--- config.mk ---
export PLATFORM = asap7
export DESIGN_NAME = sipo_deserializer_flat
export DESIGN_NICKNAME = d
export VERILOG_FILES = /design/src/rtl/sipo_deserializer_pkg.sv /design/src/rtl/sipo_deserializer_if.sv /design/src/rtl/sipo_bit_assembler.sv /design/src/rtl/sipo_deserializer.sv /design/src/flat_wrapper.sv
export SDC_FILE = /design/constraint.sdc
export NUM_CORES = 1
export LEC_CHECK = 0
export ABC_AREA = 1
export CAP_MARGIN = 20
export CORE_AREA = 1.5 1.5 7.6 7.8
export CORNER = WC
export DETAILED_ROUTE_END_ITERATION = 7
export DIE_AREA = 0 0 9.1 9.3
export DONT_BUFFER_PORTS = 1
export GPL_TIMING_DRIVEN = 1
export SLEW_MARGIN = 20
export SYNTH_ARGS = -nofsm -noshare
export SYNTH_HDL_FRONTEND = slang
export SYNTH_HIERARCHICAL = 1
export SYNTH_MINIMUM_KEEP_SIZE = 0
export SYNTH_SLANG_ARGS = --single-unit
--- constraint.sdc ---
# times in ps, capacitances in fF
create_clock -name clk -period 960 [get_ports clk]
set_input_delay 192 -clock clk [delete_from_list [all_inputs] [get_ports clk]]
set_output_delay 192 -clock clk [all_outputs]
set_load 5 [all_outputs]
--- src/rtl/sipo_deserializer_pkg.sv ---
// Shared types and defaults for the serial-in/parallel-out deserializer.
// Holds the holding-register state type used by the top level.
package sipo_pkg;

  localparam int unsigned SIPO_DEFAULT_WIDTH = 8;

  typedef enum logic {
    HOLD_EMPTY,
    HOLD_FULL
  } hold_state_t;

endpackage

--- src/rtl/sipo_deserializer_if.sv ---
// Word output handshake of the deserializer: word plus valid/ready.
// The producer (deserializer) uses master, the consumer uses slave.
interface sipo_deserializer_if
  import sipo_pkg::*;
#(
  parameter int unsigned WIDTH = SIPO_DEFAULT_WIDTH
) ();

  logic [WIDTH-1:0] word_out;
  logic             word_vld;
  logic             word_rdy;

  modport master (
    output word_out,
    output word_vld,
    input  word_rdy
  );

  modport slave (
    input  word_out,
    input  word_vld,
    output word_rdy
  );

endinterface

--- src/rtl/sipo_bit_assembler.sv ---
// Shift register and bit counter that assemble WIDTH-bit words from a
// qualified serial stream; pulses word_done with the completed word.
module sipo_bit_assembler
  import sipo_pkg::*;
#(
  parameter int unsigned WIDTH     = SIPO_DEFAULT_WIDTH,
  parameter bit          MSB_FIRST = 1'b1
) (
  input  logic             clk,
  input  logic             rstn,
  input  logic             bit_in,
  input  logic             bit_vld,
  input  logic             frame_start,
  output logic             word_done,
  output logic [WIDTH-1:0] word
);

  localparam int unsigned CntW = $clog2(WIDTH);
  localparam logic [CntW-1:0] CntLast = CntW'(WIDTH - 1);

  logic [WIDTH-1:0] shreg_q, shreg_d;
  logic [CntW-1:0]  cnt_q, cnt_d;
  logic [WIDTH-1:0] shifted;

  function automatic logic [WIDTH-1:0] shift_in(input logic [WIDTH-1:0] cur, input logic b);
    if (MSB_FIRST) begin
      return {cur[WIDTH-2:0], b};
    end else begin
      return {b, cur[WIDTH-1:1]};
    end
  endfunction

  always_ff @(posedge clk) begin
    if (!rstn) begin
      shreg_q <= '0;
      cnt_q   <= '0;
    end else begin
      shreg_q <= shreg_d;
      cnt_q   <= cnt_d;
    end
  end

  assign shifted = shift_in(shreg_q, bit_in);

  always_comb begin
    shreg_d   = shreg_q;
    cnt_d     = cnt_q;
    word_done = 1'b0;
    if (frame_start) begin
      // Realign: a bit arriving with frame_start is the first bit of the new word.
      if (bit_vld) begin
        shreg_d = shift_in('0, bit_in);
        cnt_d   = CntW'(1);
      end else begin
        shreg_d = '0;
        cnt_d   = '0;
      end
    end else if (bit_vld) begin
      shreg_d = shifted;
      if (cnt_q == CntLast) begin
        cnt_d     = '0;
        word_done = 1'b1;
      end else begin
        cnt_d = cnt_q + CntW'(1);
      end
    end
  end

  assign word = shifted;

endmodule

--- src/rtl/sipo_deserializer.sv ---
// Deserializer top: bit assembler feeding a one-deep holding register with
// valid/ready output; words that find the register busy are dropped and flagged.
module sipo_deserializer
  import sipo_pkg::*;
#(
  parameter int unsigned WIDTH     = SIPO_DEFAULT_WIDTH,
  parameter bit          MSB_FIRST = 1'b1
) (
  input  logic                      clk,
  input  logic                      rstn,
  input  logic                      bit_in,
  input  logic                      bit_vld,
  input  logic                      frame_start,
  sipo_deserializer_if.master       out_if,
  output logic                      overflow,
  input  logic                      ovf_clr
);

  if (WIDTH < 2) begin : g_width_chk
    $fatal(1, "sipo_deserializer: WIDTH must be >= 2");
  end

  hold_state_t      state_q, state_d;
  logic [WIDTH-1:0] word_q, word_d;
  logic             ovf_q, ovf_d;
  logic             word_done;
  logic [WIDTH-1:0] asm_word;
  logic             word_vld;

  sipo_bit_assembler #(
    .WIDTH     (WIDTH),
    .MSB_FIRST (MSB_FIRST)
  ) u_assembler (
    .clk         (clk),
    .rstn        (rstn),
    .bit_in      (bit_in),
    .bit_vld     (bit_vld),
    .frame_start (frame_start),
    .word_done   (word_done),
    .word        (asm_word)
  );

  always_ff @(posedge clk) begin
    if (!rstn) begin
      state_q <= HOLD_EMPTY;
      word_q  <= '0;
      ovf_q   <= 1'b0;
    end else begin
      state_q <= state_d;
      word_q  <= word_d;
      ovf_q   <= ovf_d;
    end
  end

  always_comb begin
    state_d = state_q;
    word_d  = word_q;
    // A drop in the same cycle as a clear leaves the flag set.
    ovf_d   = ovf_q & ~ovf_clr;
    unique case (state_q)
      HOLD_EMPTY: begin
        if (word_done) begin
          word_d  = asm_word;
          state_d = HOLD_FULL;
        end
      end
      HOLD_FULL: begin
        if (word_done) begin
          if (out_if.word_rdy) begin
            word_d = asm_word;
          end else begin
            ovf_d = 1'b1;
          end
        end else if (out_if.word_rdy) begin
          state_d = HOLD_EMPTY;
        end
      end
      default: state_d = HOLD_EMPTY;
    endcase
  end

  always_comb begin
    word_vld = (state_q == HOLD_FULL);
  end

  assign out_if.word_vld = word_vld;
  assign out_if.word_out = word_q;
  assign overflow        = ovf_q;

endmodule

--- src/flat_wrapper.sv ---
// flat-port wrapper written by rule: the top's interface ports become plain ports
module sipo_deserializer_flat import sipo_pkg::*;
#(
  parameter int unsigned WIDTH     = SIPO_DEFAULT_WIDTH,
  parameter bit          MSB_FIRST = 1'b1
)
  (clk, rstn, bit_in, bit_vld, frame_start, overflow, ovf_clr, out_if_word_out, out_if_word_vld, out_if_word_rdy);
  sipo_deserializer_if #(.WIDTH(WIDTH)) out_if_i ();
  input  logic clk;
  input  logic rstn;
  input  logic bit_in;
  input  logic bit_vld;
  input  logic frame_start;
  output logic overflow;
  input  logic ovf_clr;
  output wire logic [$bits(out_if_i.word_out)-1:0] out_if_word_out;
  output wire logic [$bits(out_if_i.word_vld)-1:0] out_if_word_vld;
  input wire logic [$bits(out_if_i.word_rdy)-1:0] out_if_word_rdy;
  assign out_if_word_out = out_if_i.word_out;
  assign out_if_word_vld = out_if_i.word_vld;
  assign out_if_i.word_rdy = out_if_word_rdy;
  sipo_deserializer #(.WIDTH(WIDTH), .MSB_FIRST(MSB_FIRST)) u_core (.clk(clk), .rstn(rstn), .bit_in(bit_in), .bit_vld(bit_vld), .frame_start(frame_start), .out_if(out_if_i), .overflow(overflow), .ovf_clr(ovf_clr));
endmodule
==> metrics.md, run 1 <==
| Metric | Value |
|---|---|
| FP Rows | `22` |
| Synth Net Count | `115` |
| Syn avg cell area | `0.1319 sq um` |
| Top cell type's share of synthesized area | `40.94%` |
| Fillers | `185` |
| Area Overhead vs Synth | `7.367%` |
| DP Area | `14.96 sq um` |
| Sw Ratio | `23.05%` |
| Inserted Clock Buffers | `3` |
| Psw | `7.246 uW` |
| Sequential share of power | `62.4%` |
| Largest delay share family, worst path | `flip-flops` |
| Critical path peak fanout | `3` |
| Share of layout cells above drive strength 1 | `25.93%` |
| Critical path type | `flop to output port` |
| DRT M2 WL | `92 um` |
| Post-CTS Resized | `0` |
| Hold path endpoint | `u_core/out_if.word_out[7]` |
| Pre-CTS WS | `512.1 ps` |
| Tcrit/Tclk final | `44.33%` |
| CTS tree | `built` |
| Antenna-violating nets left | `0` |
| CP peak stage delay | `107 ps` |
| Max Cap Viol | `0` |
| IO buf count | `0` |
| DR pass1 iterations | `2` |
| Die height | `9.300 um` |
| Post-synth top cells | `DFFHQNx1, INVx1, OAI21x1` |
| Vias in the first global route | `777` |
| Critical Path Sink Type | `output port` |
| GRT overflow | `0` |
| Worst slew pin tran | `203.7 ps` |
| Clock buffer depth | `2` |
| Hold crit path type | `flop to flop` |
| Hold_buf cts | `0` |
| Yosys reg bits | `20` |
| Routed wl M3 | `91 um` |
| Ys Warns | `34` |
| Worst hold slack | `92.64 ps` |
| Clk sinks | `20` |
| Final Cell Area | `15.29 sq um` |
| Final setup viols | `0` |
| M4 WL | `17 um` |
| DIE AREA | `84.63 sq um` |
| Total power | `31.44 uW` |
| Clock share of power | `31.7%` |
| CP max-delay cell | `DFFHQNx1` |
| Vias/cell | `5.145` |
| Max-slew violations | `0` |
| Worst R2R End | `u_core/out_if.word_out[4]` |
| DRC violations left | `0` |
| Post-Route WL | `210 um` |
| Worst Path Buf+Inv | `1` |
| Top FF cell, synth | `DFFHQNx1` |
| Fin worst setup slack | `534.5 ps` |
| DR WL/cell | `1.382 um` |
| Crit path cell chain | `INVx1` |
| Placer Congestion | `0.4703` |
| Worst R2R Setup Slack | `571 ps` |
| CP arrival | `234 ps` |
| IO Count | `17` |
| Combinational power share | `5.9%` |
| H-tree Lvls | `1` |
| Critical path data required time | `768 ps` |
| Pin count of the biggest net entering global routing | `17` |
| Reg2Reg Depth | `6` |
| Hold path cells | `3` |
| Core area | `35.93 sq um` |
| Clk root buf | `BUFx2` |
| Setup crit start kind | `flop` |
| Final Hold Viols | `0` |
| GRT Util Overall | `3.325%` |
| Unrepaired setup endpoints after global routing | `no` |
| Post-CTS setup buffers | `0` |
| Clock Skew | `3.369 ps` |
| Mapped Area | `14.25 sq um` |
| Synth area leader | `DFFHQNx1` |
| Die X | `9.100 um` |
| Clk slew on worst S/H paths | `56 ps` |
| Status | `completed` |
| First-pass GRT wire length | `351 um` |
| Starting Density | `39.65%` |
| Final nets | `116` |
| Clk Latency, worst-skew pair | `68 ps` |
| DR iter-0 viols | `14` |
| Max IR drop VDD | `0.6928 mV` |
| Cell Pwr Density | `2056 nW/um^2` |
| DP Wirelength | `169.2 um` |
| FF-to-FF Start | `u_core/u_assembler/cnt_q[0]` |
| Post-layout min period | `425.5 ps` |
| Synth Instances | `108` |
| Async S/R FF share, synth | `0%` |
| Internal power | `24.02 uW` |
| Top cells by area, synth | `DFFHQNx1, NOR2x2, OAI21x1` |
| Setup_tns | `0 ps` |
| Synth unique cells | `20` |
| Max Clk Rate | `2.350 GHz` |
| Leakage | `178.1 nW` |
| ANT cells | `0` |
| Slew headroom | `36.34%` |
| Worst hold start | `u_core/u_assembler/shreg_q[6]` |
| Seq/Total Area, Yosys | `40.94%` |
| Via total after detailed routing | `782` |
[cells in the final DEF, fill, tap and decap left out]
master / synthesis / layout
NOR3x1: 1 / 1
AND3x1: 1 / 1
AND2x4: 3 / 3
INVx1: 20 / 20
NOR2x2: 9 / 9
OR3x1: 6 / 6
AOI21x1: 7 / 7
BUFx4f: 0 / 1
OAI21x1: 11 / 11
DFFHQNx1: 20 / 20
BUFx2: 1 / 3
NOR2x1: 5 / 5
INVx2: 1 / 1
NAND2x1: 8 / 8
AOI22x1: 1 / 1
OR2x2: 1 / 1
OA21x2: 3 / 3
AND2x2: 7 / 7
[cell families after synthesis]
logic type	Yosys count	synth area share, %
buffers and inverters	25	10.54
AND/OR/NAND/NOR	41	30.60
flip-flops	20	40.94
AO/OA/AOI/OAI	22	17.91
[worst max-delay path by stage]
stage	endpoint	cells after the start	from
CTS	out_if_word_vld	1	u_core/out_if.word_vld
global route	out_if_word_vld	1	u_core/out_if.word_vld
detailed placement	u_core/out_if.word_out[5]	5	bit_vld
finish	out_if_word_vld	1	u_core/out_if.word_vld
floorplan	u_core/out_if.word_out[2]	6	frame_start
global placement	u_core/out_if.word_out[3]	5	bit_vld
[final cells by class]
class / count / area [sq um] / area share (%)
Multi-Input combinational cell: 63 / 6.911 / 45.19
Sequential cell: 20 / 5.832 / 38.13
Tap cell: 44 / 1.283 / 8.389
Inverter: 21 / 0.9331 / 6.101
Clock buffer: 4 / 0.3353 / 2.193
[flip-flops by register name, indices dropped and copies added, names as in the netlist]
register / cells
u_core/overflow: 1
u_core/out_if.word_vld: 1
u_core/u_assembler/shreg_q: 7
u_core/out_if.word_out: 8
u_core/u_assembler/cnt_q: 3
[per-layer routing]
layer  vias to the layer above  share of wire (%)  GRT usage, %
M7                           -                  0             0
M6                           0                  0             0
M3                          33                 43         5.671
M2                         410                 44         7.368
M4                          10                8.1         2.148
M1                         329                  -             -
M5                           0                4.3         1.282
[power groups by stage]
stage | logic (mW) | registers (mW) | clock network (mW)
after global placement | 0.00188 | 0.0205 | 0
after detailed placement | 0.00186 | 0.0205 | 0
final | 0.00185 | 0.0196 | 0.00997
after CTS | 0.00188 | 0.0196 | 0.0101
after floorplan | 0.00243 | 0.0205 | 0
after global routing | 0.00196 | 0.0196 | 0.0107
[stage by stage]
step | util, % | cells
2_1_floorplan | - | 108
4_1_cts | 42.57 | 152
3_3_place_gp | 41.64 | 148
5_1_grt | 42.57 | 152
3_5_place_dp | 41.64 | 148
6_report | 42.57 | 152
No activity file was read; power rests on OpenSTA's default activity.
==> run 2, diff against run 1 <==
==> constraint.sdc (replaced) <==
# times in ps, capacitances in fF
create_clock -name clk -period 340 [get_ports clk]
set_input_delay 68 -clock clk [delete_from_list [all_inputs] [get_ports clk]]
set_output_delay 68 -clock clk [all_outputs]
set_load 5 [all_outputs]
==> metrics.md, run 2 (synthesized netlist as in run 1, its figures left out) <==
| Metric | Value |
|---|---|
| DR iter-0 viols | `0` |
| Max-slew violations | `0` |
| Area of the multi-input gates | `6.911 sq um` |
| Status | `completed` |
| Fillers | `187` |
| DRC violations left | `0` |
| Cell Pwr Density | `5483 nW/um^2` |
| DR WL/cell | `1.335 um` |
| DRT M2 WL | `89 um` |
| DP Wirelength | `167.3 um` |
| First-pass GRT wire length | `361 um` |
| Max IR drop VDD | `1.842 mV` |
| Die height | `9.300 um` |
| FP Rows | `22` |
| Die X | `9.100 um` |
| Worst hold start | `frame_start` |
| DP Area | `15.25 sq um` |
| Tcrit/Tclk final | `95.99%` |
| Vias in the first global route | `868` |
| Final setup viols | `0` |
| M4 WL | `17 um` |
| Area Overhead vs Synth | `12.18%` |
| Clock Skew | `6.352 ps` |
| Critical path peak fanout | `16` |
| Max Cap Viol | `0` |
| GRT overflow | `0` |
| H-tree Lvls | `1` |
| Core area | `35.93 sq um` |
| Critical path type | `flop to flop` |
| Reg2Reg Depth | `7` |
| Placer Congestion | `0.4636` |
| Worst R2R Setup Slack | `14 ps` |
| Hold path cells | `2` |
| IO buf count | `0` |
| Clk Latency, worst-skew pair | `70 ps` |
| Total power | `87.62 uW` |
| Clk root buf | `BUFx2` |
| Final Hold Viols | `0` |
| Inserted Clock Buffers | `3` |
| Slew headroom | `70.63%` |
| IO Count | `17` |
| Worst R2R End | `u_core/out_if.word_out[5]` |
| CTS tree | `built` |
| Antenna-violating nets left | `0` |
| Hold path endpoint | `u_core/u_assembler/shreg_q[4]` |
| ANT cells | `0` |
| Leakage | `190.1 nW` |
| Share of layout cells above drive strength 1 | `31.62%` |
| Clock buffer depth | `2` |
| DR pass1 iterations | `1` |
| Cells after DPL | `151` |
| Most frequent cells in the layout | `INVx1, DFFHQNx1, BUFx2, OAI21x1, NOR2x2` |
| Vias/cell | `5.130` |
| Clk sinks | `20` |
| DIE AREA | `84.63 sq um` |
| Final nets | `125` |
| Post-CTS Resized | `0` |
| Worst hold slack | `4.800 ps` |
| Worst slew pin tran | `93.98 ps` |
| Starting Density | `39.65%` |
| GRT Util Overall | `3.350%` |
| Setup crit start kind | `flop` |
| Routed wl M3 | `96 um` |
| Max Clk Rate | `3.064 GHz` |
| Post-Route WL | `215 um` |
| Critical path data required time | `389 ps` |
| Via total after detailed routing | `826` |
| Reg area | `5.832 sq um` |
| FF-to-FF Start | `u_core/u_assembler/cnt_q[1]` |
| CP arrival | `376 ps` |
| Post-layout min period | `326.4 ps` |
| Hold crit path type | `primary input to flop` |
| Final cell count without fillers | `161` |
| Clk slew on worst S/H paths | `54 ps` |
| Number of flip-flops in the largest register | `8` |
| Unrepaired setup endpoints after global routing | `no` |
| Pin count of the biggest net entering global routing | `17` |
| Critical Path Sink Type | `flop` |
| Final Cell Area | `15.98 sq um` |
==> run 2: cell types whose count changed in the layout (fill, tap and decap cells not counted), sizes merged <==
cell,change
INV,+1
BUF,+8
==> run 2: metrics by stage <==
step / util, % / setup slack, ps / TNS [ps]
3_3_place_gp: 42.45 / 26.18 / 0
4_1_cts: 44.28 / 12.76 / 0
5_1_grt: 44.48 / 2.214 / 0
3_5_place_dp: 42.45 / 20.55 / 0
6_report: 44.48 / 13.62 / 0
2_1_floorplan: - / -0.6359 / -1.272
==> run 2: worst max path at each step <==
stage	from	end	slack [ps]	cells after the start
2_1_floorplan	u_core/u_assembler/cnt_q[0]	u_core/out_if.word_out[2]	-0.6	7
3_3_place_gp	u_core/u_assembler/cnt_q[1]	u_core/out_if.word_out[3]	26	7
3_5_place_dp	u_core/u_assembler/cnt_q[1]	u_core/out_if.word_out[7]	21	7
4_1_cts	u_core/u_assembler/cnt_q[1]	u_core/out_if.word_out[7]	13	7
5_1_grt	u_core/u_assembler/cnt_q[1]	u_core/out_if.word_out[7]	2	7
6_report	u_core/u_assembler/cnt_q[1]	u_core/out_if.word_out[5]	14	7
==> run 2: cell type report <==
type	instances	share of cell area, %
timing repair buffer	9	4.562
tap	44	8.029
inverter	21	5.839
clock inverter	1	0.4562
clock buffer	3	1.369
sequential	20	36.50
multi-input combinational	63	43.25
==> run 2: report_power, final <==
| group | leakage (nW) | switching, mW | internal [mW] |
|---|---|---|---|
| registers | 50.7 | 0.000287 | 0.0548 |
| clock network | 3.89 | 0.0172 | 0.00816 |
| logic | 136 | 0.00441 | 0.00253 |
| total | 190 | 0.0219 | 0.0655 |
==> run 2: critical path, stage by stage (launching register included) <==
cell and delay, ps:
DFFHQNx1 101, NOR2x1 26, NAND2x1 22, NOR3x1 33, OAI21x1 27, BUFx6f 42, AND2x2 39, NOR2x2 15
==> run 2: per-layer routing <==
layer / GRT usage [%] / share of wire (%)
M7: 0 / 0
M6: 0 / 0
M5: 1.233 / 5.1
M4: 1.998 / 7.9
M3: 6.476 / 45
M2: 6.690 / 41
==> run 2: what timing repair did <==
item	CTS	global route
setup buffers	0	0
hold endpoints to repair	13	2
hold buffers	5	1
==> run 3, diff against run 2 <==
--- a/config.mk
+++ b/config.mk
@@ -5,12 +5,11 @@
 export SDC_FILE = /design/constraint.sdc
 export NUM_CORES = 1
 export LEC_CHECK = 0
-export ABC_AREA = 1
 export CAP_MARGIN = 20
-export CORE_AREA = 1.5 1.5 7.6 7.8
+export CORE_AREA = 1.5 1.5 7.5 7.7
 export CORNER = WC
 export DETAILED_ROUTE_END_ITERATION = 7
-export DIE_AREA = 0 0 9.1 9.3
+export DIE_AREA = 0 0 9 9.2
 export DONT_BUFFER_PORTS = 1
 export GPL_TIMING_DRIVEN = 1
 export SLEW_MARGIN = 20
==> metrics.md, run 3 <==
| Metric | Value |
|---|---|
| Status | `completed` |
| FF-to-FF Start | `u_core/u_assembler/cnt_q[0]` |
| Worst slew pin tran | `92.51 ps` |
| Max-slew violations | `0` |
| H-tree Lvls | `1` |
| Most common cell after layout, fill and taps aside | `INVx1` |
| Final Cell Area | `13.98 sq um` |
| GRT overflow | `0` |
| Vias in the first global route | `673` |
| Synth Net Count | `118` |
| Worst R2R Setup Slack | `14 ps` |
| CP peak stage delay | `89 ps` |
| Post-CTS setup buffers | `0` |
| Antenna-violating nets left | `0` |
| Clk sinks | `20` |
| Critical path data required time | `391 ps` |
| Vias/cell | `5.224` |
| Via total after detailed routing | `768` |
| Worst Path Buf+Inv | `2` |
| Worst R2R End | `u_core/out_if.word_out[2]` |
| Post-synth top cells | `INVx1, DFFHQNx1, OA211x2` |
| Yosys reg bits | `20` |
| Slew headroom | `71.09%` |
| IO Count | `17` |
| Clock buffer depth | `2` |
| Top cell type's share of synthesized area | `42.33%` |
| Synth Instances | `111` |
| Ys Warns | `34` |
| Final nets | `111` |
| DIE AREA | `82.80 sq um` |
| Crit. Startpoint | `u_core/u_assembler/cnt_q[0]` |
| Core area | `35.28 sq um` |
| Reg2Reg Depth | `6` |
| Seq/Total Area, Yosys | `42.33%` |
| Leakage | `165.7 nW` |
| Area Overhead vs Synth | `1.482%` |
| Placer Congestion | `0.4832` |
| DR WL/cell | `1.340 um` |
| Post-CTS Resized | `0` |
| CP endpoint | `u_core/out_if.word_out[2]` |
| Number of flip-flops in the largest register | `8` |
| Share of layout cells above drive strength 1 | `33.01%` |
| Final setup viols | `0` |
| Top-count cell post-synth | `INVx1` |
| Synth area leader | `DFFHQNx1` |
| Synth unique cells | `20` |
| CP arrival | `377 ps` |
| Starting Density | `39.05%` |
| Post-layout min period | `326.3 ps` |
| Setup_tns | `0 ps` |
| Final Hold Viols | `0` |
| DR pass1 iterations | `2` |
| Crit path cell chain | `OR5x1, INVx2, OAI21x1, BUFx6f, NAND2x1, OA211x2` |
| Die height | `9.200 um` |
| First-pass GRT wire length | `321 um` |
| DP Area | `13.62 sq um` |
| Critical path type | `flop to flop` |
| Fillers | `179` |
| DP Wirelength | `149.5 um` |
| Hold_buf cts | `1` |
| Mapped Area | `13.78 sq um` |
| IO buf count | `0` |
| Largest delay share family, worst path | `simple AND/OR/NAND/NOR gates` |
| Inserted Clock Buffers | `3` |
| Clk root buf | `BUFx2` |
| CP max-delay cell | `DFFHQNx1` |
| Tcrit/Tclk final | `95.98%` |
| GRT Util Overall | `3.086%` |
| Max Clk Rate | `3.064 GHz` |
| Post-Route WL | `197 um` |
| Cells after DPL | `142` |
| Top FF cell, synth | `DFFHQNx1` |
| Setup crit start kind | `flop` |
| Clock Skew | `7.904 ps` |
| Unrepaired setup endpoints after global routing | `no` |
| Critical Path Stages | `6` |
| Clk Latency, worst-skew pair | `69 ps` |
| FP Rows | `22` |
| Cell Pwr Density | `6141 nW/um^2` |
| Most frequent cells in the layout | `INVx1, DFFHQNx1, OA211x2, NAND2x1, BUFx2` |
| Syn avg cell area | `0.1241 sq um` |
| Worst hold slack | `12.83 ps` |
| Max Cap Viol | `0` |
| Die X | `9 um` |
| Critical Path Sink Type | `flop` |
| Total power | `85.87 uW` |
| DR iter-0 viols | `14` |
| Max IR drop VDD | `1.654 mV` |
| Async S/R FF share, synth | `0%` |
| CTS tree | `built` |
| Critical path peak fanout | `15` |
| Pin count of the biggest net entering global routing | `18` |
| ANT cells | `0` |
| DRC violations left | `0` |
| Hold crit path type | `primary input to flop` |
| Top cells by area, synth | `DFFHQNx1, OA211x2, NAND2x1` |
| Clk slew on worst S/H paths | `57 ps` |
| Final cell count without fillers | `147` |
## run 3: layout make-up
cell class	instances	area, sq um	share of cell area, %
Multi-Input combinational cell	48	4.928	35.25
Inverter	26	1.210	8.655
Timing Repair Buffer	5	0.4374	3.128
Tap cell	44	1.283	9.176
Clock inverter	1	0.07290	0.5214
Sequential cell	20	5.832	41.71
Clock buffer	3	0.2187	1.564
## run 3: worst min path at each step
stage	startpoint	to	cells after the start
final	bit_in	u_core/out_if.word_out[0]	1
after global routing	bit_in	u_core/out_if.word_out[0]	1
after CTS	bit_in	u_core/out_if.word_out[0]	1
after detailed placement	rstn	u_core/u_assembler/shreg_q[0]	1
after global placement	rstn	u_core/out_if.word_vld	1
after floorplan	rstn	u_core/out_if.word_vld	1
## run 3: stage by stage
stage | setup slack, ps | utilization [%]
after floorplan | -50.80 | -
after global placement | 17.71 | 38.60
after detailed placement | 14.20 | 38.60
after CTS | 12.59 | 39.63
after global routing | 1.915 | 39.63
final | 13.68 | 39.63
## run 3: kinds of logic (layout without fill, tap and decap cells)
group           Yosys count  after routing  synth area share (%)
buf+inv                  43             35                 21.90
simple gates             25             25                 16.19
flops                    20             20                 42.33
compound gates           23             23                 19.58
## run 3: per-layer routing
metal / share of wire [%] / vias to the layer above / routed length (um) / global-route usage (%)
M1: - / 322 / - / -
M2: 43 / 399 / 85 / 7.451
M3: 41 / 33 / 81 / 4.698
M4: 7.1 / 14 / 14 / 1.368
M5: 7.1 / 0 / 14 / 1.902
M6: 0 / 0 / 0 / 0
M7: 0 / - / 0 / 0
## run 3: where the power goes
group	internal, mW	switching (mW)
Clock	0.00815	0.0170
Combinational	0.00244	0.00208
Sequential	0.0554	0.000583
